`config.mk`:
```
export PLATFORM = ihp-sg13g2
export DESIGN_NAME = lcd_msg_scheduler
export DESIGN_NICKNAME = d
export VERILOG_FILES = /design/src/rtl/lcd_sched_pkg.sv /design/src/rtl/lcd_msg_scheduler_rr_arbiter.sv /design/src/rtl/lcd_msg_scheduler.sv
export SDC_FILE = /design/constraint.sdc
export NUM_CORES = 1
export LEC_CHECK = 0
export ABC_CLOCK_PERIOD_IN_PS = 1700
export BUFFER_PORTS_ARGS = -buffer_cell sg13g2_buf_1
export CAP_MARGIN = 30
export CORE_ASPECT_RATIO = 2
export CORE_MARGIN = 22
export CORE_UTILIZATION = 57
export CTS_CLUSTER_DIAMETER = 60
export DETAILED_ROUTE_END_ITERATION = 12
export HOLD_SLACK_MARGIN = 0.12
export PLACE_DENSITY_LB_ADDON = 0.05
export SYNTH_ARGS = -nofsm -noshare
export SYNTH_HDL_FRONTEND = slang
export SYNTH_SLANG_ARGS = --single-unit
```
`constraint.sdc`:
```
create_clock -name clk -period 1.7 [get_ports clk]
set_input_delay 0.085 -clock clk [delete_from_list [all_inputs] [get_ports clk]]
set_output_delay 0.085 -clock clk [all_outputs]
set_load 0.01 [all_outputs]
```
`src/rtl/lcd_sched_pkg.sv`:
```
// Shared types and constants for the LCD message scheduler.
package lcd_sched_pkg;

  typedef enum logic [1:0] {IDLE, CLR, CHAR, HOLD} state_t;

  localparam logic [7:0] LCD_CMD_CLEAR = 8'h01;
  localparam logic       LCD_RS_CMD    = 1'b0;
  localparam logic       LCD_RS_DATA   = 1'b1;

endpackage

```
`src/rtl/lcd_msg_scheduler_rr_arbiter.sv`:
```
// Combinational round-robin pick: first set request after ptr, wrapping modulo NREQ.
module rr_arbiter #(
  parameter int NREQ = 3,
  parameter int IW   = $clog2(NREQ)
) (
  input  logic [NREQ-1:0] req,
  input  logic [IW-1:0]   ptr,
  output logic [NREQ-1:0] gnt_oh,
  output logic [IW-1:0]   gnt_idx
);

  logic          found;
  logic [IW-1:0] cand;

  always_comb begin
    gnt_oh  = '0;
    gnt_idx = '0;
    found   = 1'b0;
    cand    = '0;
    for (int i = 1; i <= NREQ; i++) begin
      cand = IW'((int'(ptr) + i) % NREQ);
      if (!found && req[cand]) begin
        found         = 1'b1;
        gnt_oh[cand]  = 1'b1;
        gnt_idx       = cand;
      end
    end
  end

endmodule

```
`src/rtl/lcd_msg_scheduler.sv`:
```
// Round-robin scheduler sharing one character LCD: clear, MSG_LEN chars, hold, repeat.
module lcd_msg_scheduler #(
  parameter int NREQ     = 3,
  parameter int MSG_LEN  = 12,
  parameter int HOLD_CYC = 25000000,
  parameter int IDX_W    = 4
) (
  input  logic              clk,
  input  logic              rst,
  input  logic [NREQ-1:0]   req,
  input  logic [NREQ*8-1:0] req_data,
  output logic [IDX_W-1:0]  rd_idx,
  output logic [NREQ-1:0]   gnt,
  output logic [NREQ-1:0]   done,
  output logic              busy,
  output logic              lcd_valid,
  output logic              lcd_rs,
  output logic [7:0]        lcd_byte,
  input  logic              lcd_ready
);

  import lcd_sched_pkg::*;

  localparam int IW     = $clog2(NREQ);
  localparam int HOLD_W = (HOLD_CYC > 1) ? $clog2(HOLD_CYC) : 1;
  localparam logic [HOLD_W-1:0] HOLD_LAST = HOLD_W'((HOLD_CYC > 0) ? HOLD_CYC - 1 : 0);
  localparam logic [IDX_W-1:0]  LAST_IDX  = IDX_W'(MSG_LEN);

  state_t            state_q, state_n;
  logic [IW-1:0]     ptr_q, ptr_n;
  logic [IW-1:0]     g_q, g_n;
  logic [HOLD_W-1:0] hold_q, hold_n;
  logic [NREQ-1:0]   gnt_n, done_n;
  logic              busy_n, valid_n, rs_n;
  logic [7:0]        byte_n;
  logic [IDX_W-1:0]  idx_n;

  logic [NREQ-1:0]   arb_oh;
  logic [IW-1:0]     arb_idx;
  logic [7:0]        cur_char;
  logic              hs;

  rr_arbiter #(.NREQ(NREQ), .IW(IW)) u_arb (
    .req     (req),
    .ptr     (ptr_q),
    .gnt_oh  (arb_oh),
    .gnt_idx (arb_idx)
  );

  assign cur_char = req_data[int'(g_q)*8 +: 8];
  assign hs       = lcd_valid && lcd_ready;

  always_comb begin
    state_n = state_q;
    ptr_n   = ptr_q;
    g_n     = g_q;
    hold_n  = hold_q;
    gnt_n   = gnt;
    done_n  = '0;
    valid_n = lcd_valid;
    rs_n    = lcd_rs;
    byte_n  = lcd_byte;
    idx_n   = rd_idx;
    case (state_q)
      IDLE: begin
        if (|req) begin
          state_n = CLR;
          ptr_n   = arb_idx;
          g_n     = arb_idx;
          gnt_n   = arb_oh;
          valid_n = 1'b1;
          rs_n    = LCD_RS_CMD;
          byte_n  = LCD_CMD_CLEAR;
          idx_n   = '0;
        end
      end
      CLR: begin
        if (hs) begin
          state_n = CHAR;
          rs_n    = LCD_RS_DATA;
          byte_n  = cur_char;
          idx_n   = rd_idx + 1'b1;
        end
      end
      CHAR: begin
        if (hs) begin
          if (rd_idx == LAST_IDX) begin
            valid_n     = 1'b0;
            done_n[g_q] = 1'b1;
            if (HOLD_CYC == 0) begin
              state_n = IDLE;
              gnt_n   = '0;
            end else begin
              state_n = HOLD;
              hold_n  = HOLD_LAST;
            end
          end else begin
            byte_n = cur_char;
            idx_n  = rd_idx + 1'b1;
          end
        end
      end
      HOLD: begin
        if (hold_q == '0) begin
          state_n = IDLE;
          gnt_n   = '0;
        end else begin
          hold_n = hold_q - 1'b1;
        end
      end
      default: state_n = IDLE;
    endcase
    busy_n = (state_n != IDLE);
  end

  // Every output is a register; reset drops lcd_valid without a handshake.
  always_ff @(posedge clk) begin
    if (rst) begin
      state_q   <= IDLE;
      ptr_q     <= IW'(NREQ - 1);
      g_q       <= '0;
      hold_q    <= '0;
      gnt       <= '0;
      done      <= '0;
      busy      <= 1'b0;
      lcd_valid <= 1'b0;
      lcd_rs    <= LCD_RS_CMD;
      lcd_byte  <= 8'h00;
      rd_idx    <= '0;
    end else begin
      state_q   <= state_n;
      ptr_q     <= ptr_n;
      g_q       <= g_n;
      hold_q    <= hold_n;
      gnt       <= gnt_n;
      done      <= done_n;
      busy      <= busy_n;
      lcd_valid <= valid_n;
      lcd_rs    <= rs_n;
      lcd_byte  <= byte_n;
      rd_idx    <= idx_n;
    end
  end

endmodule

```
Yosys cells after proc, flatten, opt, wreduce, memory -nomap -nowiden
Cells that the tools add are included.
{ "classes": {"div_mod_pow": 3, "n_mux": 52, "multipliers": 0, "n_addsub": 5, "n_reduce_logical": 25, "n_shift": 1, "bitwise_logic": 5, "eq_ne": 11, "magnitude_cmp": 8} }
{ "op_table": {"columns": ["operator", "n"], "rows": [
  ["$mod A32 B3 Y32 const B", 3],
  ["$mux W25", 3],
  ["$pmux W25 S2", 1],
  ["$mux W8", 4],
  ["$logic_not A25 Y1", 1],
  ["$sub A25 B1 Y25 const B", 1],
  ["$pmux W8 S3", 1],
  ["$shiftx A24 B6 Y8", 1],
  ["$mux W2", 8],
  ["$mux W4", 4],
  ["$mux W3", 5],
  ["$mux W1", 14],
  ["$ne A2 B2 Y1 const B", 7],
  ["$lt A2 B3 Y1 const B", 4],
  ["$pmux W4 S3", 1],
  ["$reduce_bool A2 Y1", 5],
  ["$demux W1 S2", 4],
  ["$ge A2 B1 Y1 const B", 4],
  ["$pmux W2 S4", 1],
  ["$reduce_and A4 Y1", 2],
  ["$logic_and A1 B1 Y1", 7],
  ["$add A2 B2 Y3 const B", 2],
  ["$bmux W1 S2", 3],
  ["$or A3 B3 Y3", 2],
  ["other kinds (16)", 22]
]} }
{ "word_totals": {"latchBits": 0, "mem_bits_rw": 0, "output_inout_bits": 21, "input_bits": 30, "memories": 0, "register_bits": 52, "romBits": 0} }

Longest topological paths before layout
Gate-level depths: netlist of run 1.
{ "depth": {"ltp_word": 13, "depth_mapped": 8, "depth_no_buf": 5} }

By module
A second synthesis of run 1 with hierarchy kept.
{ "unflattened": {"cells_unflattened": 355, "area_unflattened_um2": 5374.3} }
{ "by_module_without_submodules": {"columns": ["mod", "instances", "cells_each", "area_per_inst_um2", "seq_area_each_um2"], "rows": [
  ["lcd_msg_scheduler", 1, 340, 5245.4, 2498.4],
  ["rr_arbiter", 1, 15, 128.8, 0.0]
]} }

Worst setup path after synthesis of run 1
No wires, ideal clock.
{ "synth_timing": {"path_kind": "register to register", "start": "register hold_q[0]", "end": "register hold_q[11]", "path_buffers": 2, "stages_incl_launch_ff": 8, "t_arrival_ns": 1.187, "required_time_ns": 1.577, "path_slack_ns": 0.389, "setup_ns": 0.123, "path_cell_list": "dfrbpq_1 -> nor4_2 -> and4_1 -> buf_2 -> nand3_1 -> a22oi_1 -> buf_2 -> o21ai_1"} }
{ "synth_between": {"elab_chain_len": 3} }
{ "synth_lines": {"columns": ["element", "line_no", "text"], "rows": [
  ["start, declared", "lcd_msg_scheduler.sv:32", "logic [HOLD_W-1:0] hold_q, hold_n;"],
  ["start signal, assigned", "lcd_msg_scheduler.sv:134", "hold_q <= hold_n;"],
  ["$sub A25 B1 Y25 or $logic_not A25 Y1 (tied branches)", "lcd_msg_scheduler.sv:108, lcd_msg_scheduler.sv:104", null],
  ["$mux W25 or $ne A2 B2 Y1 (tied branches)", null, null],
  ["$pmux W25 S2 or $reduce_and A4 Y1 (tied branches)", null, null]
]} }
Parallel ways exist; a longest one is shown, timed or not. The select of a mux whose other input is x is not followed.
A chain may end at the register's enable or synchronous reset.

Worst setup path in the final report of run 1
{ "layout_timing": {"start": "register hold_q[8]", "end": "register hold_q[17]"} }
The elaborated chain is that of the path after synthesis.

==> impl_metrics.toml, run 1 <==
[status]
status = "finished clean"

[route]
drt_iter0_markers = 183
drt_wl_total_um = 11700
first_pass_iters = 5
wl_per_cell_um = 23.8
vias_per_cell = 6.11
vias = 2996
drcViolationCount = 0
drt.antenna.violating_nets = 0

[worst_setup_path]
critPathKind = "register to register"
critPathMostFrequentCell = "buf_1"
cp_slowest_stage_delay_ns = 0.24
start_kind = "register"
worstPathMaxFanout = 7
endpoint_kind = "register"
worst-path-buf-inv = 2
cp_data_arrival_time_ns = 1.61
crit_family = "simple AND/OR/NAND/NOR gates"
cp_slowest_cell = "and4_1"
crit_chain = "nor4_2, and4_1, buf_1, buf_1, nand2_1, or4_1, a21oi_1"
cp.required_ns = 1.81

[clock_network]
clock-sinks = 51
clk_latency_ns = 0.24
cts_tree = "built"
cts_max_level = 3
cts_made_buffers = 9
postCtsSetupRepairBufs = 0
clockBufferDepth = 2
root_buffer = "buf_4"
cts.clk_slew.worst_paths_ns = 0.05

[timing]
slew_violations = 0
fanout_violations = 0
rsz0062_at_grt = "false"
fin_tns_setup_ns = 0
setup_viol = 0
worstMarginPinSlew_ns = 0.358
setup_ws_ns = 0.199
period_needed_ns = 1.50
finalHoldViolations = 0
fin_crit_sh_pct = 88.3
fin_worst_skew_ns = 0.00517
fmax_mhz = 666
max_slew_margin_pct = 85.7

[floorplan]
core_mm2 = 0.00941
die-width_um = 113
rows = 36
fp.dieArea_mm2 = 0.0207
start_util_pct = 58.1
die_h_um = 183
taps = 0
io_pins = 51

[cells_and_area]
fillers = 491
num-nets-final = 517
finalInstanceArea_mm2 = 0.00650
multiInputGateArea_mm2 = 0.00270
drive_gt1_share_pct = 2.65
final_core_util_pct = 69.1
antenna_cells = 0
seq_area_mm2 = 0.00250
syn2layout_area_growth_pct = 18.8

[synthesis]
synth_cells = 360
ys_seq_area_share_pct = 45.7
synth_cell_types = 29
syn_area_mm2 = 0.00547
yosys_warnings = 1
synth_seq_cells = 51
syn_avg_cell_area_um2 = 15.2

[global_route]
grt_usage_pct = 8.26
grt_pass1_vias = 2859
grt_max_degree = 9
grt_pass1_wl_um = 18600
antenna_found_initial = 0
overflow = 0

[pwr]
p_leak_nw = 203
ir_drop_v = 0.00474
power_density_mw_per_mm2 = 365
power_mw = 2.37

[flow_run]
drv_cap = 0

[min_path]
min_path_type = "input pin to register"

[place]
postPlaceCellArea_mm2 = 0.00628
gp_congestion = 0.573
dp_hpwl_um = 9340
port_buffers = 50
pre_cts_ws_ns = 0.241
## cell type report
| type | instances | area share, % |
|---|---|---|
| tie | 51 | 5.70 |
| timing repair buffer | 91 | 10.7 |
| multi-input combinational | 269 | 41.5 |
| sequential | 51 | 38.4 |
| clock buffer | 9 | 2.01 |
| clock inverter | 5 | 0.419 |
| inverter | 14 | 1.17 |
## layout by cell type, fill, tap and decap left out, drive strengths merged, types with 14 or more instances in the layout
master / count
nor2: 23
o21ai: 38
buf: 96
nand3: 20
dfrbpq: 51
nand2: 31
or3: 14
nor3: 16
a21oi: 33
tiehi: 51
nor4: 14
inv: 19
## through the flow
stage | std cells | hold slack (ns)
floorplan | 410 | 0.205
global placement | 472 | 0.282
detailed placement | 472 | 0.288
CTS | 490 | 0.120
global route | 490 | 0.137
finish | 490 | 0.146
## where the power goes
group	switching (mW)	internal, mW
registers	0.0192	1.66
logic	0.131	0.0882
clock network	0.268	0.204
total	0.419	1.95
## routing by layer
| layer | vias up | GRT usage [%] | wire [µm] |
|---|---|---|---|
| Metal1 | 1554 | - | - |
| Metal2 | 1304 | 24.0 | 6580 |
| Metal3 | 138 | 10.2 | 4170 |
| Metal4 | 0 | 0.531 | 933 |
| Metal5 | - | 0 | 0 |
## worst reg2reg max path, delay by kind of cell, from the launching register on
kind / cells / stage delay [ns]
AO/OA/AOI/OAI: 1 / 0.06
AND/OR/NAND/NOR: 4 / 0.77
flip-flops: 1 / 0.23
buffers and inverters: 2 / 0.31
## Yosys cell counts
cell	n	share of area (%)
nand4_1	7	1.4
and3_1	3	0.70
nor4_2	2	0.80
xnor2_1	1	0.27
nand2b_1	7	1.2
a22oi_1	9	1.8
and4_1	1	0.27
a221oi_1	10	2.7
o21ai_1	38	6.3
nand3_1	20	3.3
nand3b_1	1	0.23
and2_1	7	1.2
nand2_1	31	4.1
a21oi_1	33	5.5
dfrbpq_1	51	46
nor4_1	12	2.4
buf_2	4	0.66
nor2_1	23	3.1
or4_1	9	2.4
or2_1	3	0.50
nor2b_1	10	1.7
buf_1	21	2.8
tiehi	1	0.13
nor3_2	1	0.30
or3_1	14	3.3
mux2_1	9	3.0
nor3_1	15	2.5
inv_1	14	1.4
a21o_1	3	0.70
## state kept, by name, indices dropped and copies added, names as in the netlist
register and count:
ptr_q 2, hold_q 25, g_q 1, done 3, lcd_rs 1, lcd_valid 1
state_q 2, busy 1, lcd_byte 8, rd_idx 4, gnt 3
## timing repair
| item | CTS | global route |
|---|---|---|
| hold buffers | 4 | 0 |
| hold endpoints to repair | 4 | 0 |
| gates resized for setup | 0 | 0 |
## worst paths after layout
path	start	to	slack, ns	cells after the start
setup / recovery	hold_q[8]	hold_q[17]	0.20	7
hold / removal	req_data[22]	lcd_byte[6]	0.15	4
setup reg to reg	hold_q[8]	hold_q[17]	0.20	7
hold reg to reg	lcd_byte[6]	lcd_byte[6]	0.30	2
## cell families after synthesis
family	Yosys count	synth area share (%)
xor+xnor	1	0.265
buf+inv	39	4.84
other cells	1	0.133
simple gates	166	29.2
flops	51	45.7
compound gates	93	16.9
mux	9	2.99
Power figures use the tool's default switching activity.
==> run 2, diff against run 1 <==
--- a/config.mk
+++ b/config.mk
@@ -8,9 +8,10 @@
 export ABC_CLOCK_PERIOD_IN_PS = 1700
 export BUFFER_PORTS_ARGS = -buffer_cell sg13g2_buf_1
 export CAP_MARGIN = 30
-export CORE_ASPECT_RATIO = 2
+export CORE_ASPECT_RATIO = 0.8
 export CORE_MARGIN = 22
-export CORE_UTILIZATION = 57
+export CORE_UTILIZATION = 59
+export CTS_BUF_LIST = sg13g2_buf_4
 export CTS_CLUSTER_DIAMETER = 60
 export DETAILED_ROUTE_END_ITERATION = 12
 export HOLD_SLACK_MARGIN = 0.12
==> run 2 against run 1 <==
  * Non-clock buffer count fell by 3
  * Fmax decreased by 3.2%
  * Setup slack worse by 0.050 ns
  * Cell area fell by 0.39%
  * Cell count is 0.61% lower
  * Critical path depth unchanged
  * Count of clock-buffer cells in the layout unchanged
  * Hold slack lost 0.0063 ns
  * Die area decreased by 4.6%
  * First-iteration DRC count is 54% higher
  * Combinational power is essentially flat
==> impl_metrics.toml, run 2 (synthesis results as in run 1) <==
[status]
status = "finished clean"

[worst_setup_path]
start_kind = "register"
critPathKind = "register to register"
worstPathMaxFanout = 8
endpoint_kind = "register"
cp.required_ns = 1.81
cp_data_arrival_time_ns = 1.66

[cells_and_area]
antenna_cells = 0
syn2layout_area_growth_pct = 18.4
final_cell_mix = "buf_1, dfrbpq_1, tiehi, o21ai_1, a21oi_1"
final_common_cell = "buf_1"
final_core_util_pct = 72.4
fillers = 436
largest_reg_flops = 25
reg_top3 = "hold_q: 25 flops, lcd_byte: 8 flops, rd_idx: 4 flops"
top_register = "hold_q"
num-nets-final = 514
drive_gt1_share_pct = 3.29

[route]
wl_per_cell_um = 23.0
drt.antenna.violating_nets = 0
drt_wl_total_um = 11200
vias_per_cell = 6.10
vias = 2969
first_pass_iters = 4
drcViolationCount = 0
drt_iter0_markers = 281

[global_route]
grt_pass1_wl_um = 17900
grt_usage_pct = 7.73
grt_max_degree = 9
grt_pass1_vias = 2917
overflow = 0
antenna_found_initial = 0

[timing]
fanout_violations = 0
finalHoldViolations = 0
fin_worst_skew_ns = 0.00696
slew_violations = 0
fin_tns_setup_ns = 0
worstMarginPinSlew_ns = 0.335
max_slew_margin_pct = 86.6
period_needed_ns = 1.55
fmax_mhz = 645
setup_viol = 0
hold_slack_ns = 0.140
rsz0062_at_grt = "false"
fin_crit_sh_pct = 91.2

[floorplan]
rows = 22
fp.dieArea_mm2 = 0.0197
die_h_um = 130
taps = 0
io_pins = 51
core_mm2 = 0.00894
start_util_pct = 61.2
die-width_um = 152

[clock_network]
cts_made_buffers = 9
cts_tree = "built"
clk_latency_ns = 0.24
cts_max_level = 3
cts.clk_slew.worst_paths_ns = 0.05
root_buffer = "buf_4"
clock-sinks = 51
clockBufferDepth = 2

[place]
dp_hpwl_um = 8830
gp_congestion = 0.512
port_buffers = 50

[flow_run]
drv_cap = 0

[pwr]
power_density_mw_per_mm2 = 365
power_mw = 2.37
p_leak_nw = 180
ir_drop_v = 0.00398

[min_path]
min_path_type = "input pin to register"
[run 2: changes by cell type in the layout (fill, tap and decap cells not counted), sizes merged]
cell and delta:
buf -2, dlygate4sd3 -1
[run 2: worst paths after layout]
check / from / to / slack, ns / cells after the start
max: hold_q[8] / hold_q[17] / 0.15 / 7
min: req_data[22] / lcd_byte[6] / 0.14 / 4
max reg2reg: hold_q[8] / hold_q[17] / 0.15 / 7
min reg2reg: lcd_byte[7] / lcd_byte[7] / 0.30 / 2
[run 2: final cells by class]
| class | instances | area [µm²] | area share [%] |
|---|---|---|---|
| multi-input cells | 269 | 2700 | 41.7 |
| flip-flops and latches | 51 | 2500 | 38.6 |
| repair buffers | 88 | 673 | 10.4 |
| tie cells | 51 | 370 | 5.72 |
| clock buffers | 9 | 131 | 2.02 |
| inverters | 14 | 76.2 | 1.18 |
| clock inverters | 5 | 27.2 | 0.420 |
[run 2: timing repair]
item | CTS | global route
setup buffers | 0 | 0
gates resized for setup | 0 | 0
endpoints found under the hold margin | 6 | 0
hold buffers | 3 | 0
[run 2: power by group]
group / internal (mW) / switching (mW)
registers: 1.66 / 0.0217
logic: 0.0875 / 0.130
clock network: 0.204 / 0.262
total: 1.95 / 0.413
[run 2: metrics by stage]
step                      setup WS (ns)  cells  instance area (µm²)
after floorplan                   0.389    410                 5830
after global placement            0.260    470                 6270
after detailed placement          0.204    470                 6270
after CTS                         0.186    487                 6470
after global routing             0.0462    487                 6470
final                             0.149    487                 6470
[run 2: per-layer routing]
metal	vias to the layer above	wire [µm]	track usage, %
Metal1	1547	-	-
Metal2	1321	6180	20.2
Metal3	99	4580	11.6
Metal4	2	435	0.161
Metal5	-	9	0
[run 2: critical path: stages, from the launching register on]
cell and delay (ns):
dfrbpq_1 0.23, nor4_2 0.24, and4_1 0.24, buf_1 0.14, buf_1 0.18, nand2_1 0.15
or4_1 0.19, a21oi_1 0.06
==> run 3, diff against run 2 <==
--- a/config.mk
+++ b/config.mk
@@ -10,8 +10,7 @@
 export CAP_MARGIN = 30
 export CORE_ASPECT_RATIO = 0.8
 export CORE_MARGIN = 22
-export CORE_UTILIZATION = 59
-export CTS_BUF_LIST = sg13g2_buf_4
+export CORE_UTILIZATION = 57
 export CTS_CLUSTER_DIAMETER = 60
 export DETAILED_ROUTE_END_ITERATION = 12
 export HOLD_SLACK_MARGIN = 0.12
==> run 3 against run 2 <==
  * Sequential share of layout area up 0.054 points
  * Highest routed layer unchanged
  * Sequential power about the same
  * Die area grew 2.4%
  * Flip-flop and latch count is the same
==> impl_metrics.toml, run 3 (synthesis results as in run 1) <==
[worst_setup_path]
cp.required_ns = 1.82
start_kind = "register"
endpoint_kind = "register"
cp_data_arrival_time_ns = 1.64
worstPathMaxFanout = 7
critPathKind = "register to register"

[clock_network]
clock-sinks = 51
cts_max_level = 3
cts_made_buffers = 9
clk_latency_ns = 0.24
cts.clk_slew.worst_paths_ns = 0.05
postCtsSetupRepairBufs = 0
cts_tree = "built"
clockBufferDepth = 2
root_buffer = "buf_4"

[floorplan]
start_util_pct = 60.4
die-width_um = 154
core_mm2 = 0.00906
die_h_um = 132
io_pins = 51
fp.dieArea_mm2 = 0.0202
taps = 0
rows = 22

[route]
vias = 2965
drt_wl_total_um = 11000
wl_per_cell_um = 22.7
drcViolationCount = 0
drt_iter0_markers = 175
drt.antenna.violating_nets = 0
first_pass_iters = 4
vias_per_cell = 6.10

[cells_and_area]
num-nets-final = 513
top_register = "hold_q"
syn2layout_area_growth_pct = 18.2
final_cell_mix = "buf_1, dfrbpq_1, tiehi, o21ai_1, a21oi_1"
largest_reg_flops = 25
fillers = 442
finalNonFillerCells = 486
final_core_util_pct = 71.3
final_common_cell = "buf_1"
seq_area_mm2 = 0.00250
antenna_cells = 0
multiInputGateArea_mm2 = 0.00270
drive_gt1_share_pct = 3.09
reg_top3 = "hold_q: 25 flops, lcd_byte: 8 flops, rd_idx: 4 flops"

[timing]
fin_worst_skew_ns = 0.00522
period_needed_ns = 1.52
worstMarginPinSlew_ns = 0.331
finalHoldViolations = 0
rsz0062_at_grt = "false"
setup_viol = 0
slew_violations = 0
fanout_violations = 0
max_slew_margin_pct = 86.8
fin_crit_sh_pct = 89.4
fin_tns_setup_ns = 0
fmax_mhz = 658

[min_path]
min_path_type = "input pin to register"

[place]
gp_congestion = 0.501
dp_hpwl_um = 8490
port_buffers = 50
place_inst = 469

[status]
status = "finished clean"

[global_route]
grt_usage_pct = 7.57
grt_max_degree = 9
overflow = 0
grt_pass1_wl_um = 17900
antenna_found_initial = 0
grt_pass1_vias = 2971

[pwr]
ir_drop_v = 0.00655
power_density_mw_per_mm2 = 366
p_leak_nw = 191

[flow_run]
drv_cap = 0
run 3: what timing repair did:
action                                 CTS  global route
endpoints found under the hold margin    7             0
hold buffers                             3             0
resized for setup                        0             0
run 3: power breakdown:
| group | total, mW | internal, mW | switching, mW |
|---|---|---|---|
| sequential | 1.68 | 1.66 | 0.0209 |
| combinational | 0.217 | 0.0884 | 0.128 |
| clock | 0.471 | 0.204 | 0.267 |
| total | 2.37 | 1.95 | 0.416 |
run 3: area by class of cell:
type	instances	area share (%)
Multi-Input combinational cell	269	41.7
Sequential cell	51	38.6
Timing Repair Buffer	87	10.3
Tie cell	51	5.73
Clock buffer	9	2.02
Inverter	14	1.18
Clock inverter	5	0.421
run 3: worst max-delay path, stage by stage, from the launching register on:
cell and delay, ns:
dfrbpq_1 0.24, or4_1 0.27, nor3_2 0.14, buf_1 0.15, nand4_1 0.32, o21ai_1 0.18
a21oi_1 0.09
run 3: final timing paths:
kind	start	end	slack, ns	depth (start not counted)
worst max-delay path	hold_q[12]	gnt[2]	0.18	6
worst min-delay path	lcd_ready	state_q[1]	0.13	4
worst max register to register	hold_q[12]	gnt[2]	0.18	6
worst min register to register	lcd_byte[2]	lcd_byte[2]	0.30	2
run 3: per-layer routing:
layer   vias to the layer above  routed length, µm  GRT usage [%]  share of wire (%)
Metal5                        -                 41              0               0.37
Metal2                     1333               6180           20.0                 56
Metal3                       76               4580           11.3                 41
Metal4                        9                252              0                2.3
Metal1                     1547                  -              -                  -
run 3: per-stage QoR:
stage	power, mW	hold slack (ns)	instance area (µm²)	worst slack [ns]
global placement	1.91	0.284	6260	0.233
floorplan	1.84	0.205	5830	0.389
finish	2.37	0.133	6460	0.180
CTS	2.38	0.129	6460	0.184
detailed placement	1.91	0.290	6260	0.203
global route	2.46	0.128	6460	0.0272
